## config.mk

```make
export PLATFORM = asap7
export DESIGN_NAME = rf_wb_arbiter
export DESIGN_NICKNAME = d
export VERILOG_FILES = /design/src/rtl/rf_wb_pkg.sv /design/src/rtl/rr_arbiter.sv /design/src/rtl/rf_wb_arbiter.sv
export SDC_FILE = /design/constraint.sdc
export NUM_CORES = 1
export LEC_CHECK = 0
export BUFFER_PORTS_ARGS = -buffer_cell BUFx2_ASAP7_75t_R
export CAP_MARGIN = 30
export CORE_AREA = 3 3 14.5 14.7
export CORNER = TC
export DETAILED_ROUTE_END_ITERATION = 8
export DIE_AREA = 0 0 17.5 17.7
export PLACE_DENSITY = 0.78
export SKIP_LAST_GASP = 1
export SYNTH_ARGS = -nofsm -noshare
export SYNTH_HDL_FRONTEND = slang
export SYNTH_HIERARCHICAL = 1
export SYNTH_MINIMUM_KEEP_SIZE = 0
export SYNTH_SLANG_ARGS = --single-unit
```

## constraint.sdc

```tcl
# times in ps, capacitances in fF
create_clock -name clk -period 280 [get_ports clk]
set_input_delay 56 -clock clk [delete_from_list [all_inputs] [get_ports clk]]
set_output_delay 56 -clock clk [all_outputs]
set_load 2 [all_outputs]
```

## src/rtl/rf_wb_pkg.sv

```systemverilog
// Shared types and default sizes for the register-file writeback arbiter.
package rf_wb_pkg;

  localparam int unsigned REG_COUNT = 32;
  localparam int unsigned ADDR_W    = 5;
  localparam int unsigned DATA_W    = 32;

  typedef logic [ADDR_W-1:0] reg_idx_t;

  typedef struct packed {
    reg_idx_t          sel;
    logic [DATA_W-1:0] data;
  } wb_req_t;

endpackage

```

## src/rtl/rr_arbiter.sv

```systemverilog
// Round-robin arbiter: combinational one-hot grant starting at a registered
// pointer, pointer moves one past the winner on every grant.
module rr_arbiter #(
  parameter int unsigned NUM_REQ = 3
) (
  input  logic                       clk,
  input  logic                       reset_ni,
  input  logic [NUM_REQ-1:0]         valid,
  output logic [NUM_REQ-1:0]         grant_c,
  output logic [$clog2(NUM_REQ)-1:0] idx_c
);

  localparam int unsigned IDX_W = $clog2(NUM_REQ);
  localparam int unsigned CW    = IDX_W + 1;

  logic [IDX_W-1:0] ptr;
  logic [CW-1:0]    cand;
  logic             found;

  // Scan from ptr, wrapping modulo NUM_REQ; no grant while in reset.
  always_comb begin
    grant_c = '0;
    idx_c   = '0;
    found   = 1'b0;
    cand    = '0;
    for (int unsigned i = 0; i < NUM_REQ; i++) begin
      cand = {1'b0, ptr} + CW'(i);
      if (cand >= CW'(NUM_REQ)) cand = cand - CW'(NUM_REQ);
      if (!found && reset_ni && valid[cand[IDX_W-1:0]]) begin
        found                     = 1'b1;
        grant_c[cand[IDX_W-1:0]]  = 1'b1;
        idx_c                     = cand[IDX_W-1:0];
      end
    end
  end

  always_ff @(posedge clk) begin
    if (!reset_ni) begin
      ptr <= '0;
    end else if (found) begin
      ptr <= (idx_c == IDX_W'(NUM_REQ - 1)) ? '0 : idx_c + IDX_W'(1);
    end
  end

endmodule

```

## src/rtl/rf_wb_arbiter.sv

```systemverilog
// Shares the register-file write port among NUM_REQ writeback sources and
// tracks pending destinations. Optional forwarding path: RF_WB_BYPASS_EN.
module rf_wb_arbiter #(
  parameter int unsigned NUM_REQ = 3,
  parameter int unsigned DATA_W  = rf_wb_pkg::DATA_W,
  parameter int unsigned ADDR_W  = rf_wb_pkg::ADDR_W
) (
  input  logic                      clk,
  input  logic                      reset_ni,
  input  logic [NUM_REQ-1:0]        req_valid_i,
  output logic [NUM_REQ-1:0]        req_ready_o,
  input  logic [NUM_REQ*ADDR_W-1:0] req_sel_i,
  input  logic [NUM_REQ*DATA_W-1:0] req_data_i,
  input  logic                      issue_valid_i,
  input  logic [ADDR_W-1:0]         issue_sel_i,
  output logic [DATA_W-1:0]         rf_in_o,
  output logic [ADDR_W-1:0]         rf_in_sel_o,
  output logic                      rf_in_en_o,
  output logic [(2**ADDR_W)-1:0]    busy_o
`ifdef RF_WB_BYPASS_EN
  ,
  input  logic [ADDR_W-1:0]         rd1_sel_i,
  input  logic [ADDR_W-1:0]         rd2_sel_i,
  input  logic [DATA_W-1:0]         rf_out1_i,
  input  logic [DATA_W-1:0]         rf_out2_i,
  output logic [DATA_W-1:0]         fwd_out1_o,
  output logic [DATA_W-1:0]         fwd_out2_o
`endif
);

  import rf_wb_pkg::*;

  localparam int unsigned IDX_W = $clog2(NUM_REQ);
  localparam int unsigned REGS  = 2 ** ADDR_W;

  logic [IDX_W-1:0]  win_idx;
  logic              xfer;
  logic [ADDR_W-1:0] win_sel;
  logic [DATA_W-1:0] win_data;
  logic [REGS-1:0]   busy_n;

  rr_arbiter #(.NUM_REQ(NUM_REQ)) u_arb (
    .clk      (clk),
    .reset_ni (reset_ni),
    .valid    (req_valid_i),
    .grant_c  (req_ready_o),
    .idx_c    (win_idx)
  );

  assign xfer = |(req_valid_i & req_ready_o);

  always_comb begin
    win_sel  = req_sel_i[int'(win_idx)*ADDR_W +: ADDR_W];
    win_data = req_data_i[int'(win_idx)*DATA_W +: DATA_W];
  end

  // Writes to x0 are consumed but never reach the register file.
  always_ff @(posedge clk) begin
    if (!reset_ni) begin
      rf_in_o     <= '0;
      rf_in_sel_o <= '0;
      rf_in_en_o  <= 1'b0;
    end else if (xfer) begin
      rf_in_o     <= win_data;
      rf_in_sel_o <= win_sel;
      rf_in_en_o  <= (win_sel != '0);
    end else begin
      rf_in_en_o  <= 1'b0;
    end
  end

  // A new issue to the register being retired wins over the clear.
  always_comb begin
    busy_n = busy_o;
    if (rf_in_en_o) busy_n[rf_in_sel_o] = 1'b0;
    if (issue_valid_i && (issue_sel_i != '0)) busy_n[issue_sel_i] = 1'b1;
    busy_n[0] = 1'b0;
  end

  always_ff @(posedge clk) begin
    if (!reset_ni) busy_o <= '0;
    else           busy_o <= busy_n;
  end

`ifdef RF_WB_BYPASS_EN
  assign fwd_out1_o = (rf_in_en_o && (rf_in_sel_o == rd1_sel_i)) ? rf_in_o : rf_out1_i;
  assign fwd_out2_o = (rf_in_en_o && (rf_in_sel_o == rd2_sel_i)) ? rf_in_o : rf_out2_i;
`endif

`ifndef SYNTHESIS
  logic [7:0] wait_cnt [NUM_REQ];

  always_ff @(posedge clk) begin
    for (int unsigned k = 0; k < NUM_REQ; k++) begin
      if (!reset_ni || !req_valid_i[k] || req_ready_o[k]) wait_cnt[k] <= '0;
      else                                                 wait_cnt[k] <= wait_cnt[k] + 8'd1;
    end
  end

  a_ready_onehot0: assert property (@(posedge clk) $onehot0(req_ready_o));

  for (genvar k = 0; k < NUM_REQ; k++) begin : g_starve
    a_no_starve: assert property (@(posedge clk) disable iff (!reset_ni)
                                  wait_cnt[k] < 8'(NUM_REQ));
  end
`endif

endmodule

```

Yosys cells after proc, flatten, opt, wreduce, memory -nomap -nowiden
Index checks and enable logic that the tools add are counted.

word-level totals
  memories kept = 0
  bits in latches = 0
  flip-flop bits (word level) = 72
  logic and storage cells = 83
  output and inout port bits = 73
  bits in read-only memories = 0
  memory bits (writable) = 0
  input port bits = 122

cells by class
  $mul = 1
  add/subtract/negate cells = 6
  eq/ne operators = 1
  divide/modulo/power cells = 0
  multiplexer cells = 31
  magnitude comparators = 13
  reduce and logical (&&, ||, !) cells = 17
  shift operators = 2
  bitwise gates (word level) = 6

operators with widths
  kind                 number
  $shiftx 96x8->32     1
  $mux 32              2
  $and 32x32->32       1
  $not 32->32          1
  $or 32x32->32        1
  $shiftx 15x6->5      1
  $mux 2               7
  $lt 5x6->1 const B   2
  $logic_and 1x1->1    11
  $mux 1               11
  $demux 1 s5          2
  $ge 5x1->1 const B   2
  $reduce_bool 5->1    2
  $lt 2x3->1 const B   3
  $mux 3               3
  $bmux 1 s2           3
  $demux 1 s2          3
  $ge 2x1->1 const B   3
  $ge 3x2->1 const B   2
  $or 3x3->3           2
  $sub 2x2->2 const B  3
  $mul 2x3->5 const B  1
  $add 2x1->3 const B  1
  $add 2x2->3 const B  1
  other kinds (7)      8

Depth between registers and ports, before layout
Gate-level depths: netlist (run 1).

  depth in word-level cells = 17
  depth in mapped cells = 11
  mapped depth without buffers = 8

Modules after synthesis
Netlist (run 1), hierarchy kept.

modules (own cells, without submodules)
  module         seq. area each (um2)  cells each  area an instance (um2)  times used
  rf_wb_arbiter  20.120                465         55.040                  1
  rr_arbiter     0.583                 28          2.931                   1

Worst setup path after synthesis (run 1)
OpenSTA, ideal clock, no wires.

  path kind = flip-flop to flip-flop
  start point = register u_arb.ptr[1]
  end point = register rf_in_en_o
  clock period less this slack = 318.9 ps
  cell stages (with the launch flop) = 12
  arrival = 313.8 ps
  slack = -38.9 ps
  library setup time = 5.1 ps
  required time = 274.9 ps
  path buffers = 3
  cells stage by stage = DFFHQNx1 BUFx6f INVx1 AND4x1 AO21x1 BUFx2 INVx1 BUFx3 AO21x1 AO22x1 OR5x1 AND3x2

between the ends
  longest elaborated chain between the ends = 17
  elaborated cells on any way between the ends = 55
  classes of those cells = add/sub (5); mul (1); order compare (9); shift (1); mux (23); bitwise (3); reduce/logical (13)

ends and longest elaborated chain
  what                                                  RTL line             RTL
  start: declaration                                    rr_arbiter.sv:16     logic [IDX_W-1:0] ptr;
  start signal: assignment                              rr_arbiter.sv:41     ptr <= (idx_c == IDX_W'(NUM_REQ - 1)) ? '0 : idx_c + IDX_W'(1);
  branches (longest 13 deep; another with $add 2x1->3)  -
  $mux 3 (*)                                            rr_arbiter.sv:29     if (!found && reset_ni && valid[cand[IDX_W-1:0]]) begin
  named net req_ready_o[2]                              rf_wb_arbiter.sv:11  output logic [NUM_REQ-1:0] req_ready_o,
  $and 3x3->3 (*)                                       rf_wb_arbiter.sv:50  assign xfer = |(req_valid_i & req_ready_o);
  $reduce_or 3->1 (*)                                   rf_wb_arbiter.sv:50
  $reduce_and 2->1 (no line) (*)                        -
  end signal: assignment                                rf_wb_arbiter.sv:66  rf_in_en_o <= (win_sel != '0);
  end: declaration                                      rf_wb_arbiter.sv:18  output logic rf_in_en_o,

Mark *: on every way through the listed nets, which the timed path passes. The select of a mux whose other input is x is not followed.
A chain may end at the register's enable or synchronous reset.

Worst setup path in the final report (run 1)
  start point = register u_arb.ptr[1]
  end point = register rf_in_o[0]

between the ends
  longest elaborated chain between the ends = 16
  elaborated cells on any way between the ends = 52
  classes of those cells = add/sub (5); order compare (9); shift (1); mux (23); bitwise (3); reduce/logical (11)

ends and longest elaborated chain
  what                                                  RTL line             RTL
  branches (longest 16 deep; another with $add 2x1->3)  -
  end signal: assignment                                rf_wb_arbiter.sv:64  rf_in_o <= win_data;
  end: declaration                                      rf_wb_arbiter.sv:16  output logic [DATA_W-1:0] rf_in_o,

Several ways; the timed one is not identified. The select of a mux whose other input is x is not followed.

==> qor.yml, run 1 <==
synth.cell_area_sq_um: 58.0
pre_cts_ws_ps: -36.7
vias_per_cell: 6.65
yosys_warnings: 33
cp-end-kind: "register"
fin_ws_ps: -40.3
finalCritPeriodShare: 1.14
cts_hold_buf: 0
layout-drive-gt1-share: 0.546
grt_max_degree: 36
design.core.area_sq_um: 130
diodes: 0
ff_latch_area_sq_um: 20.7
synth_ff_type: "DFFHQNx1"
crit_fanout: 35
io_buffers: 193
vias: 5271
violations: "setup timing"
yosys.area_share.adder: 0
track_usage: 0.0726
cts-htree-levels: 3
dieHeight_microns: 17.7
synthTopCellsByArea: "DFFHQNx1 36%, AO21x1 9.8%, AO221x1 8.0%"
setup_violations: 41
grt_pass1_wl_mm: 2.81
synth_xor_area_frac: 0
die_w_microns: 17.5
dp_hpwl_mm: 1.63
yosysTopAreaCell: "DFFHQNx1"
numCtsBuffers: 9
syn_inst: 493
grt_overflow_total: 0
cts_max_path_buffers: 2
synth.distinct_cells: 24
cp.arrival_ps: 378
seq_area_frac_synth: 0.357
fmax_ghz: 3.12
areaGrowthSynthToFinish_pct: 36.7
synth-compound-area-share: 0.344
ys_ff_latch: 71
cts_root_buffer: "BUFx4"
wl_m2_microns: 535
cts_tree: "done"
drc_errors: 0
grt_pass1_vias: 5151
cts_sinks: 71
clk_latency_ps: 63
startpoint_type: "register"
drtIter0Drc: 194
synth_comb_area_leader: "compound AO/OA/AOI/OAI gates"
multi_input_area_sq_um: 30.8
leakage_nw: 79.9
fill_cells: 702
routedWlPerCell_microns: 2.41
synthMostInstantiatedCell: "INVx1"
rsz0062_at_grt: "true"
row_count: 42
nets: 826
netlist.area_leader.share: 0.357
synthArstFlopShare: 0
worstHoldPathType: "input port to register"
cap_viol_max_count: 0
wl_m3_microns: 717
die_area_sq_um: 310
pin_count: 195
ant_nets: 0
status: "finished with violations"
fin_crit_ps: 320
fin_skew_ps: 4.31
gp_congestion: 0.566
synth_common_cells: "79 x INVx1, 71 x DFFHQNx1, 65 x AO21x1"
powerDensity_nw_per_um2: 9670
finalHoldViolCount: 0
slew_violations: 0
criticalPathCategory: "register to register"
max-vdd-ir-drop_v: 0.00375
clkTransAtPathRegs_ps: 24
drt_wl_total_mm: 1.91
tightest_slew_ps: 73.3
postSynthNetCount: 615
m4_length_microns: 483
syn_avg_cell_area_sq_um: 0.118
firstDrtPassIters: 4
fin_util: 0.611
synth_simple_gate_area_share: 0.182
cp_data_required_time_ps: 338
initial_core_util: 0.447
slew_headroom: 0.771
==> stage by stage <==
step | setup TNS [ps] | hold slack [ps] | area [sq um] | power [W] | instances
final | -1397 | 24.0 | 79.3 | 0.000767 | 793
after global routing | -1600 | 22.4 | 79.3 | 0.000791 | 793
after global placement | -1122 | 66.2 | 75.7 | 0.000548 | 768
after detailed placement | -1285 | 66.6 | 75.7 | 0.000550 | 768
after CTS | -1207 | 21.1 | 78.7 | 0.000768 | 790
after floorplan | -556 | 64.3 | 58.5 | 0.000475 | 493
==> report_power, final <==
| group | leakage (nW) | total [W] | switching (W) | internal, W |
|---|---|---|---|---|
| clock network | 2.35 | 0.000220 | 0.000117 | 0.000103 |
| registers | 15.8 | 0.000337 | 0.0000106 | 0.000326 |
| logic | 61.8 | 0.000209 | 0.0000954 | 0.000114 |
| total | 79.9 | 0.000767 | 0.000223 | 0.000544 |
==> layout make-up <==
type	instances	share of cell area
multi-input combinational	300	0.388
sequential	71	0.261
timing repair buffer	237	0.247
inverter	84	0.0484
tap	84	0.0309
clock buffer	10	0.0171
clock inverter	6	0.00625
tie	1	0.000552
==> state kept, by name, summed over array words and instances (netlist names) <==
register     flops
rf_in_en_o       1
rf_in_o         32
rf_in_sel_o      5
u_arb/ptr        2
busy_o          31
==> placed cells by master (no fill, tap or decap) <==
cell / count
INVx5: 2
AND2x4: 3
AND3x1: 17
BUFx4: 9
AO21x2: 1
AND4x1: 7
AND3x2: 1
NAND2x1: 5
DFFHQNx1: 71
BUFx12f: 3
NOR2x1: 17
INVx2: 7
OR3x1: 18
OA211x2: 39
BUFx2: 190
AO221x1: 32
BUFx24: 1
AO22x1: 3
BUFx10: 1
AO33x2: 1
BUFx6f: 17
INVx3: 6
AOI21x1: 8
INVx1: 75
AO21x1: 64
TIELOx1: 1
OA21x2: 30
AND2x2: 45
AO22x2: 4
NAND2x2: 1
OR5x1: 1
OR4x1: 3
BUFx3: 26
==> routing by layer <==
| layer | track usage | up-vias | part of all wire |
|---|---|---|---|
| M1 | - | 2135 | - |
| M2 | 0.113 | 2636 | 0.28 |
| M3 | 0.118 | 408 | 0.38 |
| M4 | 0.0913 | 92 | 0.25 |
| M5 | 0.0458 | 0 | 0.092 |
| M6 | 0 | 0 | 0 |
| M7 | 0 | - | 0 |
==> worst max-delay path, cell delays in order, from the launching register on <==
cell	delay (ps)
DFFHQNx1	70
BUFx3	32
BUFx6f	18
NAND2x2	10
OA211x2	32
AO22x2	27
AOI21x1	11
BUFx10	29
AO221x1	39
OA211x2	35
==> logic make-up after synthesis <==
family          count (synthesis)
compound gates                182
buf+inv                       121
flops                          71
other cells                     1
simple gates                  118
==> final timing paths <==
kind                                     start  cells after the start  slack [ps]         end
worst min register to register       busy_o[2]                      2          67   busy_o[2]
worst max register to register    u_arb/ptr[1]                      9         -40  rf_in_o[0]
worst min-delay path            issue_sel_i[0]                      3          24   busy_o[2]
worst max-delay path              u_arb/ptr[1]                      9         -40  rf_in_o[0]
==> what timing repair did <==
item                       in CTS  in global routing
pin swaps                       1                  0
setup buffers                   6                  3
gates resized for setup        15                  8
setup endpoints to repair      41                 41
(Power assumes the default switching activity.)
==> run 2: changes to the inputs <==
SKIP_CTS_REPAIR_TIMING = 1   (was not set)
==> qor.yml, run 2 (synthesis gave the netlist of run 1 again) <==
status: "finished with violations"
violations: "setup timing"
drt_wl_total_mm: 1.92  # +0.16%
switching_share: 0.292  # +0.000751
power_w: 0.000762  # -0.65%
numCtsBuffers: 9  # unchanged
p_comb_frac: 0.268  # -0.005
setup_violations: 41  # unchanged
worstHoldPathType: "input port to register"
ant_nets: 0  # unchanged
min_path_cells: 3  # unchanged
grt_pass1_wl_mm: 2.78  # -1.0%
path_cells: "BUFx3 -> BUFx3 -> NAND2x1 -> OA211x2 -> AO22x1 -> AOI21x1 -> BUFx10 -> AO221x1 -> OA211x2"
vias_per_cell: 6.69  # +0.68%
leakage_nw: 77.6  # -2.9%
slew_headroom: 0.772  # about the same
grt_max_degree: 36  # unchanged
hp-start: "issue_sel_i[0]"
cp_slowest_stage_delay_ps: 71  # about the same
areaGrowthSynthToFinish_pct: 35.0
worstHoldEndpoint: "busy_o[2]"
fin_skew_ps: 4.36  # +0.0463 ps
switching_power_w: 0.000222  # -0.40%
die_area_sq_um: 310  # unchanged
fin_crit_ps: 320  # -0.657 ps
grt_overflow_total: 0  # unchanged
cts-htree-levels: 3  # unchanged
slowest_stage: "DFFHQNx1"
clk_latency_ps: 63  # about the same
reg2reg_depth: 9  # unchanged
layout-drive-gt1-share: 0.539  # -0.00683
wl_m3_microns: 719  # +0.28%
max-vdd-ir-drop_v: 0.00375  # about the same
cts_root_buffer: "BUFx4"
cts_sinks: 71  # unchanged
drc_errors: 0  # unchanged
slew_violations: 0  # unchanged
regMostFlops: "rf_in_o"
vias: 5280  # +0.17%
crit_fanout: 35  # unchanged
startpoint_type: "register"
powerDensity_nw_per_um2: 9730  # +0.61%
pwr-share-clk: 0.290  # +0.002
cts_max_path_buffers: 2  # unchanged
criticalPathCategory: "register to register"
grt_pass1_vias: 5114  # -0.72%
finalCritPeriodShare: 1.14  # -0.00235
initial_core_util: 0.447  # unchanged
nets: 822  # -0.48%
cp_data_required_time_ps: 338  # about the same
intPower_w: 0.000540  # -0.76%
dieHeight_microns: 17.7  # unchanged
tns_ps: -1483  # -86.3 ps
drtIter0Drc: 184  # -5.2%
cp.arrival_ps: 377  # about the same
cts_tree: "done"
row_count: 42  # unchanged
finalHoldViolCount: 0  # unchanged
clkTransAtPathRegs_ps: 24  # about the same
r2r-end: "rf_in_o[27]"
power.share.sequential: 0.442  # +0.003
reg2reg_setup_slack_ps: -40  # about the same
rsz0062_at_grt: "true"
track_usage: 0.0719  # -0.000762
firstDrtPassIters: 4  # unchanged
gp_congestion: 0.566  # unchanged
final_common_cell: "BUFx2"
cp-end-kind: "register"
cap_viol_max_count: 0  # unchanged
die_w_microns: 17.5  # unchanged
wl_m2_microns: 520  # -2.8%
layout_common_cells: "191 x BUFx2, 76 x INVx1, 71 x DFFHQNx1, 64 x AO21x1, 45 x AND2x2"
design.core.area_sq_um: 130  # unchanged
pin_count: 195  # unchanged
fmax_ghz: 3.13  # +0.21%
fin_util: 0.603  # -0.00764
routedWlPerCell_microns: 2.43  # +0.66%
m4_length_microns: 500  # +3.5%
tightest_slew_ps: 73.0  # -0.223 ps
dp_hpwl_mm: 1.63  # unchanged
reg.largest.list: "rf_in_o (32), busy_o (31), rf_in_sel_o (5)"
fin_ws_ps: -39.6  # +0.657 ps
pre_cts_ws_ps: -36.7  # unchanged
largest_reg_flops: 32  # unchanged
r2r-start: "u_arb/ptr[1]"
diodes: 0  # unchanged
io_buffers: 193  # unchanged
-- run 2: cell types whose count changed in the layout (fill, tap and decap cells not counted), sizes merged --
cell,previous run,this run
BUF,247,243
-- run 2: power groups by stage --
stage	Combinational (W)	Sequential [W]	Clock, W
after floorplan	0.000129	0.000346	0
after global placement	0.000198	0.000349	0
after detailed placement	0.000200	0.000350	0
after CTS	0.000201	0.000337	0.000224
after global routing	0.000214	0.000338	0.000234
final	0.000204	0.000337	0.000221
-- run 2: worst max-delay path by stage --
stage                    from              to  slack (ps)
3_5_place_dp         reset_ni      rf_in_en_o         -37
4_1_cts          u_arb/ptr[1]  req_ready_o[2]         -54
6_report         u_arb/ptr[1]     rf_in_o[27]         -40
5_1_grt          u_arb/ptr[1]  rf_in_sel_o[3]         -48
2_1_floorplan    u_arb/ptr[1]      rf_in_en_o         -18
3_3_place_gp   req_valid_i[0]      rf_in_en_o         -34
-- run 2: layout make-up --
cell class,instances,area [sq um]
Fill cell,707,51.6
Multi-Input combinational cell,300,30.7
Sequential cell,71,20.7
Timing Repair Buffer,233,18.7
Inverter,84,3.81
Tap cell,84,2.45
Clock buffer,10,1.36
Clock inverter,6,0.496
Tie cell,1,0.0437
-- run 2: stage by stage --
stage / instances / area, sq um / hold WS [ps]
finish: 789 / 78.3 / 24.1
global route: 789 / 78.3 / 22.4
global placement: 768 / 75.7 / 66.2
floorplan: 493 / 58.5 / 64.3
detailed placement: 768 / 75.7 / 66.6
CTS: 784 / 77.6 / 21.1
-- run 2: routing by layer --
metal | global-route usage | share of wire
M7 | 0 | 0
M6 | 0 | 0
M5 | 0.0458 | 0.091
M4 | 0.0925 | 0.26
M3 | 0.115 | 0.38
M2 | 0.111 | 0.27
-- run 2: worst max-delay path, delay by kind of cell, from the launching register on --
family	cells	cell delay (ps)
DFF	1	71
buffers and inverters	3	83
and+or+nand+nor	1	13
AOI/OAI and AO/OA	5	142
==> run 3: changes to the inputs <==
CTS_BUF_LIST = BUFx16f_ASAP7_75t_R   (was not set)
==> qor.yml, run 3 (synthesis gave the netlist of run 1 again) <==
status: "finished with violations"
violations: "setup timing"
grt_overflow_total: 0  # unchanged
switching_share: 0.263  # -0.0289
clk_latency_ps: 49  # -14 ps
finalHoldViolCount: 0  # unchanged
cts-htree-levels: 3  # unchanged
rsz0062_at_grt: "true"
switching_power_w: 0.000249  # +12%
track_usage: 0.0725  # +0.000607
numCtsBuffers: 9  # unchanged
gp_congestion: 0.566  # unchanged
setup_violations: 40  # -2.4%
fin_crit_ps: 307  # -12.3 ps
drc_errors: 0  # unchanged
cts_root_buffer: "BUFx16f"
drtIter0Drc: 227  # +23%
initial_core_util: 0.447  # unchanged
ant_nets: 0  # unchanged
slew_headroom: 0.772  # about the same
worst_hold_slack_ps: 43.3  # +19.2 ps
design.core.area_sq_um: 130  # unchanged
areaGrowthSynthToFinish_pct: 39.3
final_common_cell: "BUFx2"
reg.largest.list: "rf_in_o (32), busy_o (31), rf_in_sel_o (5)"
cts_sinks: 71  # unchanged
r2r-start: "u_arb/ptr[1]"
pre_cts_ws_ps: -36.7  # unchanged
leakage_nw: 82.2  # +5.9%
dieHeight_microns: 17.7  # unchanged
cap_viol_max_count: 0  # unchanged
grt_pass1_wl_mm: 2.80  # +0.65%
nets: 827  # +0.61%
powerDensity_nw_per_um2: 11700  # +20%
fin_skew_ps: 5.68  # +1.32 ps
vias_per_cell: 6.67  # -0.37%
drt_wl_total_mm: 1.93  # +0.94%
grt_pass1_vias: 5125  # +0.22%
finish.instance_area_sq_um: 80.8  # +3.2%
tightest_slew_ps: 72.9  # -0.158 ps
power.share.sequential: 0.362  # -0.080
largest_reg_flops: 32  # unchanged
vias: 5294  # +0.27%
pwr-share-clk: 0.419  # +0.129
fmax_ghz: 3.25  # +4.0%
criticalPathCategory: "register to register"
cts_max_path_buffers: 2  # unchanged
worstHoldEndpoint: "busy_o[2]"
reg2reg_depth: 10  # +1
dpl-instance-area_sq_um: 75.7  # unchanged
row_count: 42  # unchanged
clkTransAtPathRegs_ps: 11  # -13 ps
cp-end-kind: "register"
cts_tree: "done"
diodes: 0  # unchanged
layout_common_cells: "192 x BUFx2, 76 x INVx1, 71 x DFFHQNx1, 64 x AO21x1, 45 x AND2x2"
io_buffers: 193  # unchanged
fin_ws_ps: -27.4  # +12.3 ps
startpoint_type: "register"
cp_data_required_time_ps: 321  # -16 ps
dp_hpwl_mm: 1.63  # unchanged
slew_violations: 0  # unchanged
grt_max_degree: 36  # unchanged
layout-drive-gt1-share: 0.542  # +0.00325
intPower_w: 0.000698  # +29%
die_w_microns: 17.5  # unchanged
pin_count: 195  # unchanged
hp-start: "issue_sel_i[0]"
worstHoldPathType: "input port to register"
regMostFlops: "rf_in_o"
p_comb_frac: 0.219  # -0.049
max-vdd-ir-drop_v: 0.00479  # +28%
finalCritPeriodShare: 1.10  # -0.0438
die_area_sq_um: 310  # unchanged
reg2reg_setup_slack_ps: -27  # +12 ps
power_w: 0.000947  # +24%
crit_fanout: 5  # -86%
min_path_cells: 3  # unchanged
r2r-end: "rf_in_en_o"
routedWlPerCell_microns: 2.43  # +0.30%
firstDrtPassIters: 4  # unchanged
cp.arrival_ps: 349  # -29 ps
fill_cells: 679  # -4.0%
[run 3: worst max-delay path by stage]
stage | startpoint | cells past startpoint | slack, ps | to
floorplan | u_arb/ptr[1] | 11 | -18 | rf_in_en_o
global placement | req_valid_i[0] | 10 | -34 | rf_in_en_o
detailed placement | reset_ni | 10 | -37 | rf_in_en_o
CTS | u_arb/ptr[1] | 10 | -36 | rf_in_en_o
global route | u_arb/ptr[1] | 10 | -33 | rf_in_en_o
finish | u_arb/ptr[1] | 10 | -27 | rf_in_en_o
[run 3: metrics by stage]
step / TNS [ps] / instances / util
after global routing: -1019 / 794 / 0.622
after CTS: -892 / 784 / 0.612
after detailed placement: -1285 / 768 / 0.583
final: -703 / 794 / 0.622
after floorplan: -556 / 493 / -
after global placement: -1122 / 768 / 0.583
[run 3: worst max-delay path, cell delays in order, from the launching register on]
cell and delay [ps]:
DFFHQNx1 67, INVx3 11, AND4x1 19, AO21x2 30, BUFx6f 23, BUFx3 19
AND2x4 17, AO21x1 21, AO22x2 27, OR5x1 46, AND3x2 20
[run 3: final cells by class]
type | count | area, sq um | area share
Inverter | 84 | 3.85 | 0.0477
Sequential cell | 71 | 20.7 | 0.256
Clock buffer | 10 | 3.21 | 0.0397
Tap cell | 84 | 2.45 | 0.0303
Tie cell | 1 | 0.0437 | 0.000542
Multi-Input combinational cell | 300 | 30.7 | 0.380
Clock inverter | 6 | 0.496 | 0.00614
Timing Repair Buffer | 238 | 19.3 | 0.239
[run 3: layer usage]
layer / wire length [microns] / vias to the layer above / global-route usage / part of all wire
M1: - / 2137 / - / -
M2: 532 / 2655 / 0.111 / 0.28
M3: 722 / 420 / 0.116 / 0.37
M4: 503 / 82 / 0.0971 / 0.26
M5: 175 / 0 / 0.0434 / 0.091
M6: 0 / 0 / 0 / 0
M7: 0 / - / 0 / 0
[run 3: power groups by stage]
stage / Combinational (W) / Sequential, W / Clock, W
4_1_cts: 0.000201 / 0.000343 / 0.000401
2_1_floorplan: 0.000129 / 0.000346 / 0
3_3_place_gp: 0.000198 / 0.000349 / 0
3_5_place_dp: 0.000200 / 0.000350 / 0
6_report: 0.000208 / 0.000342 / 0.000397
5_1_grt: 0.000218 / 0.000343 / 0.000412
